==> src/rtl/sr_ctrl_pkg.sv <==
// ============================================================================
// Module   : sr_ctrl_pkg
// Brief    : Shared types and constants for the gated SR latch controller.
// Revision : 1.0
// ============================================================================
`default_nettype none

package sr_ctrl_pkg;

    typedef enum logic [2:0] {
        ST_IDLE  = 3'd0,
        ST_SETUP = 3'd1,
        ST_PULSE = 3'd2,
        ST_HOLD  = 3'd3,
        ST_CHECK = 3'd4,
        ST_CLR   = 3'd5
    } state_t;

    localparam logic OP_SET = 1'b1;
    localparam logic OP_CLR = 1'b0;

    function automatic int sr_max(input int a, input int b);
        return (a > b) ? a : b;
    endfunction

endpackage

`default_nettype wire

==> src/rtl/sr_latch_arb_ctrl_rr_arbiter.sv <==
// ============================================================================
// Module   : rr_arbiter
// Brief    : Combinational round-robin arbiter: first set request at or after
//            the pointer, wrapping; returns a one-hot grant and its index.
// Revision : 1.0
// ============================================================================
`default_nettype none

module rr_arbiter #(
    parameter int N  = 4,
    parameter int PW = (N > 1) ? $clog2(N) : 1
) (
    input  logic [N-1:0]  i_req,
    input  logic [PW-1:0] i_ptr,
    output logic [N-1:0]  o_gnt,
    output logic [PW-1:0] o_idx,
    output logic          o_any
);

    localparam logic [PW:0] c_N = (PW + 1)'(N);

    logic [PW:0] w_pos;

    always_comb begin
        o_gnt = '0;
        o_idx = '0;
        o_any = 1'b0;
        w_pos = '0;
        for (int i = 0; i < N; i++) begin
            // Pointer plus offset stays below 2N, so one subtraction wraps it.
            w_pos = {1'b0, i_ptr} + (PW + 1)'(i);
            if (w_pos >= c_N) begin
                w_pos = w_pos - c_N;
            end
            if (!o_any && i_req[w_pos[PW-1:0]]) begin
                o_any = 1'b1;
                o_idx = w_pos[PW-1:0];
            end
        end
        o_gnt[o_idx] = o_any;
    end

endmodule

`default_nettype wire

==> src/rtl/sr_latch_arb_ctrl.sv <==
// ============================================================================
// Module   : sr_latch_arb_ctrl
// Brief    : Round-robin sequencer driving one shared gated SR latch through
//            SETUP / enable-pulse / HOLD / CHECK, plus a global latch clear.
// Revision : 1.0
// ============================================================================
`default_nettype none

module sr_latch_arb_ctrl
    import sr_ctrl_pkg::*;
#(
    parameter int NUM_REQ   = 4,
    parameter int SETUP_CYC = 1,
    parameter int PULSE_CYC = 2
) (
    input  logic               clk,
    input  logic               reset_n,
    input  logic [NUM_REQ-1:0] req,
    input  logic [NUM_REQ-1:0] req_op,
    input  logic               clr_all,
    output logic [NUM_REQ-1:0] gnt,
    output logic               done,
    output logic               busy,
    output logic               err,
    output logic               latch_S,
    output logic               latch_R,
    output logic               latch_en,
    output logic               latch_reset,
    input  logic               latch_Q,
    input  logic               latch_Q_n
);

    localparam int PW = (NUM_REQ > 1) ? $clog2(NUM_REQ) : 1;
    localparam int CW = $clog2(sr_max(SETUP_CYC, PULSE_CYC) + 1);

    localparam logic [CW-1:0] c_SETUP = CW'(SETUP_CYC);
    localparam logic [CW-1:0] c_PULSE = CW'(PULSE_CYC);
    localparam logic [CW-1:0] c_ONE   = CW'(1);
    localparam logic [PW-1:0] c_LAST  = PW'(NUM_REQ - 1);

    state_t             r_state, w_nxt_state;
    logic [CW-1:0]      r_cnt, w_nxt_cnt;
    logic [PW-1:0]      r_ptr, w_nxt_ptr;
    logic               r_exp, w_nxt_exp;
    logic [NUM_REQ-1:0] r_gnt, w_nxt_gnt;
    logic               r_err, w_nxt_err;
    logic               r_clr_pend, w_nxt_clr_pend;
    logic               r_done, w_nxt_done;
    logic               r_busy, w_nxt_busy;
    logic               r_S, w_nxt_S;
    logic               r_R, w_nxt_R;
    logic               r_en, w_nxt_en;
    logic               r_lrst, w_nxt_lrst;

    logic [NUM_REQ-1:0] w_arb_gnt;
    logic [PW-1:0]      w_win;
    logic               w_any;

    rr_arbiter #(
        .N  (NUM_REQ),
        .PW (PW)
    ) u_arb (
        .i_req (req),
        .i_ptr (r_ptr),
        .o_gnt (w_arb_gnt),
        .o_idx (w_win),
        .o_any (w_any)
    );

    always_ff @(posedge clk or negedge reset_n) begin
        if (!reset_n) begin
            r_state    <= ST_IDLE;
            r_cnt      <= '0;
            r_ptr      <= '0;
            r_exp      <= 1'b0;
            r_gnt      <= '0;
            r_err      <= 1'b0;
            r_clr_pend <= 1'b0;
            r_done     <= 1'b0;
            r_busy     <= 1'b0;
            r_S        <= 1'b0;
            r_R        <= 1'b0;
            r_en       <= 1'b0;
            r_lrst     <= 1'b0;
        end else begin
            r_state    <= w_nxt_state;
            r_cnt      <= w_nxt_cnt;
            r_ptr      <= w_nxt_ptr;
            r_exp      <= w_nxt_exp;
            r_gnt      <= w_nxt_gnt;
            r_err      <= w_nxt_err;
            r_clr_pend <= w_nxt_clr_pend;
            r_done     <= w_nxt_done;
            r_busy     <= w_nxt_busy;
            r_S        <= w_nxt_S;
            r_R        <= w_nxt_R;
            r_en       <= w_nxt_en;
            r_lrst     <= w_nxt_lrst;
        end
    end

    always_comb begin
        w_nxt_state    = r_state;
        w_nxt_cnt      = r_cnt;
        w_nxt_ptr      = r_ptr;
        w_nxt_exp      = r_exp;
        w_nxt_gnt      = r_gnt;
        w_nxt_err      = r_err;
        // A clear arriving mid-sequence is remembered for the next IDLE.
        w_nxt_clr_pend = r_clr_pend |
                         (clr_all & (r_state != ST_IDLE) & (r_state != ST_CLR));

        case (r_state)
            ST_IDLE: begin
                if (clr_all || r_clr_pend) begin
                    w_nxt_state    = ST_CLR;
                    w_nxt_cnt      = c_PULSE;
                    w_nxt_clr_pend = 1'b0;
                end else if (w_any) begin
                    w_nxt_state = ST_SETUP;
                    w_nxt_cnt   = c_SETUP;
                    w_nxt_gnt   = w_arb_gnt;
                    w_nxt_exp   = req_op[w_win];
                    w_nxt_ptr   = (w_win == c_LAST) ? '0 : w_win + 1'b1;
                end
            end
            ST_SETUP: begin
                if (r_cnt == c_ONE) begin
                    w_nxt_state = ST_PULSE;
                    w_nxt_cnt   = c_PULSE;
                end else begin
                    w_nxt_cnt = r_cnt - c_ONE;
                end
            end
            ST_PULSE: begin
                if (r_cnt == c_ONE) begin
                    w_nxt_state = ST_HOLD;
                    w_nxt_cnt   = '0;
                end else begin
                    w_nxt_cnt = r_cnt - c_ONE;
                end
            end
            ST_HOLD: begin
                // Latch has settled by HOLD, so err is valid alongside done.
                w_nxt_state = ST_CHECK;
                if ((latch_Q != r_exp) || (latch_Q == latch_Q_n)) begin
                    w_nxt_err = 1'b1;
                end
            end
            ST_CHECK: begin
                w_nxt_state = ST_IDLE;
                w_nxt_gnt   = '0;
            end
            ST_CLR: begin
                if (r_cnt == c_ONE) begin
                    w_nxt_state = ST_IDLE;
                    w_nxt_cnt   = '0;
                end else begin
                    w_nxt_cnt = r_cnt - c_ONE;
                end
            end
            default: begin
                w_nxt_state = ST_IDLE;
                w_nxt_cnt   = '0;
                w_nxt_gnt   = '0;
            end
        endcase

        // Pin values are decoded from the next state so every output is a flop.
        w_nxt_S    = ((w_nxt_state == ST_SETUP) || (w_nxt_state == ST_PULSE)) &&
                     (w_nxt_exp == OP_SET);
        w_nxt_R    = ((w_nxt_state == ST_SETUP) || (w_nxt_state == ST_PULSE)) &&
                     (w_nxt_exp == OP_CLR);
        w_nxt_en   = (w_nxt_state == ST_PULSE);
        w_nxt_lrst = (w_nxt_state == ST_CLR);
        w_nxt_done = (w_nxt_state == ST_CHECK) ||
                     ((w_nxt_state == ST_CLR) && (w_nxt_cnt == c_ONE));
        w_nxt_busy = (w_nxt_state != ST_IDLE);
    end

    assign gnt         = r_gnt;
    assign done        = r_done;
    assign busy        = r_busy;
    assign err         = r_err;
    assign latch_S     = r_S;
    assign latch_R     = r_R;
    assign latch_en    = r_en;
    assign latch_reset = r_lrst;

endmodule

`default_nettype wire

==> config.mk <==
export PLATFORM = ihp-sg13g2
export DESIGN_NAME = sr_latch_arb_ctrl
export DESIGN_NICKNAME = d
export VERILOG_FILES = /design/src/rtl/sr_ctrl_pkg.sv /design/src/rtl/sr_latch_arb_ctrl_rr_arbiter.sv /design/src/rtl/sr_latch_arb_ctrl.sv
export SDC_FILE = /design/constraint.sdc
export NUM_CORES = 1
export LEC_CHECK = 0
export CAP_MARGIN = 15
export CORE_AREA = 20 20 83 86
export DETAILED_ROUTE_END_ITERATION = 10
export DIE_AREA = 0 0 103 106
export DONT_BUFFER_PORTS = 1
export PLACE_DENSITY = 0.78
export SETUP_SLACK_MARGIN = 0.3
export SYNTH_ARGS = -nofsm -noshare
export SYNTH_HDL_FRONTEND = slang
export SYNTH_SLANG_ARGS = --single-unit
==> constraint.sdc <==
create_clock -name clk -period 1.3 [get_ports clk]
set_input_delay 0.195 -clock clk [delete_from_list [all_inputs] [get_ports clk]]
set_output_delay 0.195 -clock clk [all_outputs]
set_load 0.02 [all_outputs]
==> summary.txt <==
Run status
  • Status: complete, no violations

GRT
  • Initial antenna violation count: 0
  • First-pass GRT wire length: 5640 um
  • Grt ovf: 0
  • Vias in the first global route: 880
  • GRT Total Usage: 4.90%
  • Largest net degree at the start of global routing: 21

CTS
  • Clk sinks: 20
  • CTS tree: done
  • Reg clk slew, reported paths: 0.06 ns
  • CTS max path bufs: 2
  • Clk Latency, worst-skew pair: 0.19 ns
  • Root Driver: buf_2
  • H-tree depth: 2
  • Number of buffers created by CTS: 5
  • CTS Hold Bufs: 0

Synthesis
  • Synth area leader: dfrbpq_1
  • Count of cell types in the netlist: 26
  • Synthesis-stage register bit count: 20
  • Mapped cell area: 0.00199 sq mm
  • Cell count after synthesis: 124
  • Seq/Total Area, Yosys: 49.3%
  • Yosys warning count: 1
  • Syn Nets: 137
  • Synth Area per Inst: 16.0 sq um
  • Cells taking the most area after synthesis: dfrbpq_1, o21ai_1, nor2_1
  • Top-area cell type share of the netlist area: 49.3%

Critical path
  • Reg2reg end: latch_R
  • Worst EP required: 1.38 ns
  • R2R Path Start: r_state[0]
  • Critical path class: flip-flop to flip-flop
  • Crit path DAT: 1.21 ns
  • CP Max Fanout: 3
  • Worst Setup End Kind: flip-flop
  • Startpoint types: flip-flop
  • R2R Setup Slk: 0.17 ns
  • FF-to-FF path depth: 6

STA
  • F_max: 884 MHz
  • Max-fanout violation count: 0
  • Period utilization: 87.0%
  • Least-Margin Pin Slew: 0.275 ns
  • Final Setup Violations: 0
  • Clock Skew: 0.00792 ns
  • Hold Fails Final Rpt: 0
  • Slew HR: 89.0%
  • Tmin final: 1.13 ns
  • TNS Setup: 0 ns
  • Count of pins over their slew limit: 0
  • RSZ-0062 raised after global routing: yes

Finish
  • Layout area overhead: 15.3%
  • Cell area after layout: 0.00229 sq mm
  • Nets: 161
  • # diodes: 0
  • Fraction of layout cells with a size suffix above 1: 20.5%

Placement
  • Post-DP Area: 0.00198 sq mm
  • RD Place Congestion: 0.528
  • Number of port buffers: 0
  • Dpl hpwl: 2560 um

Floorplanning
  • Core area: 0.00377 sq mm
  • Tap cell count: 0
  • Starting density of the core: 52.6%
  • Die Area: 0.0109 sq mm
  • Ports: 24
  • Num rows: 16
  • Die width: 103 um
  • Die height: 106 um

Pwr
  • PwrDens: 1150 mW/mm^2
  • Tot Pwr: 0.00264 W
  • Maximum VDD drop: 10.0 mV
  • Leak: 106 nW

Flow run
  • Number of max-cap violations: 0

Detailed routing
  • Initial DRC count: 123
  • Routed Antenna Nets: 0
  • DRT Wirelength: 3740 um
  • Vias after detailed routing: 949
  • Vias/cell: 6.50
  • Drt drc: 0
  • Drt pass-1 iters: 4
  • Routed length per placed instance: 25.6 um

Hold path
  • Hold Crit Class: input port to asynchronous set/reset pin
## worst max-delay path, stage by stage (launching register included)
cell	delay (ns)
dfrbpq_2	0.21
or2_2	0.14
buf_2	0.09
nor4_2	0.12
o21ai_1	0.12
a221oi_1	0.19
or3_1	0.15
## sequential cells by signal (all words and copies together), names as in the netlist
register     cells
latch_R          1
r_state          3
busy             1
latch_reset      1
r_clr_pend       1
r_exp            1
r_cnt            2
gnt              4
latch_S          1
err              1
r_ptr            2
done             1
latch_en         1
## cell usage in the layout (no fill, tap or decap), drive strengths merged, types with 2 or more instances in the layout
cell and count:
buf 26, dfrbpq 20, nor2 13, o21ai 11, nand2b 9, or2 8, inv 7, nand2 7
a21oi 6, a21o 5, nor2b 4, nand3b 4, or3 4, and2 4, a221oi 4, nor4 3
a22oi 3, xnor2 2, nor3 2
## through the flow
| stage | cells | hold slack (ns) | setup slack (ns) | utilization [%] |
|---|---|---|---|---|
| floorplan | 124 | 0.292 | 0.220 | - |
| global placement | 124 | 0.306 | 0.187 | 52.5 |
| detailed placement | 124 | 0.302 | 0.152 | 52.5 |
| CTS | 138 | 0.0880 | 0.229 | 56.3 |
| global route | 146 | 0.0662 | 0.139 | 60.7 |
| finish | 146 | 0.0931 | 0.168 | 60.7 |
## synth_stat cells
master    number
o21ai_1       11
nor2_1        13
a221oi_1       4
nor4_2         1
or4_1          1
buf_4          1
nor2b_1        4
mux2_1         1
nand2_1        7
a21o_1         5
or2_2          2
nand2b_1       9
inv_1          7
xor2_1         1
and2_1         4
nand3_1        1
nor4_1         2
nand3b_1       4
a22oi_1        3
buf_1          3
a21oi_1        6
dfrbpq_1      20
nor3_1         2
xnor2_1        2
or2_1          6
or3_1          4
## report_power, final
part	total [W]	switching (W)	internal, W
Sequential	0.00143	0.000207	0.00123
Combinational	0.00101	0.000476	0.000532
Clock	0.000196	0.000119	0.0000763
## how the worst max path moves through the flow
stage | depth (start not counted) | from | slack [ns] | to
4_1_cts | 6 | r_state[0] | 0.23 | latch_R
2_1_floorplan | 6 | clr_all | 0.22 | latch_R
6_report | 6 | r_state[0] | 0.17 | latch_R
3_3_place_gp | 5 | clr_all | 0.19 | latch_R
5_1_grt | 6 | r_state[0] | 0.14 | latch_R
3_5_place_dp | 5 | r_state[0] | 0.15 | latch_R
## cells by family after synthesis
family / after synthesis / share of synthesized area [%]
flip-flops: 20 / 49.3
AO/OA/AOI/OAI: 29 / 15.5
multiplexers: 1 / 0.913
AND/OR/NAND/NOR: 60 / 28.3
buffers and inverters: 11 / 3.74
XOR/XNOR: 3 / 2.19
## what timing repair did
item / in CTS / in global routing
setup buffers: 9 / 8
pin swaps: 10 / 15
resized for setup: 8 / 18
setup endpoints to repair: 8 / 16
## final cells by class
type	count	area [sq um]
sequential	20	989
timing repair buffer	21	232
fill	194	1480
inverter	7	38.1
clock buffer	5	45.4
multi-input combinational	93	987
## layer usage
metal | global-route usage (%) | vias to the layer above | wire length [um]
Metal1 | - | 485 | -
Metal2 | 12.8 | 429 | 1880
Metal3 | 7.47 | 35 | 1660
Metal4 | 0.184 | 0 | 208
Metal5 | 0 | - | 0
Power figures use the tool's default switching activity.
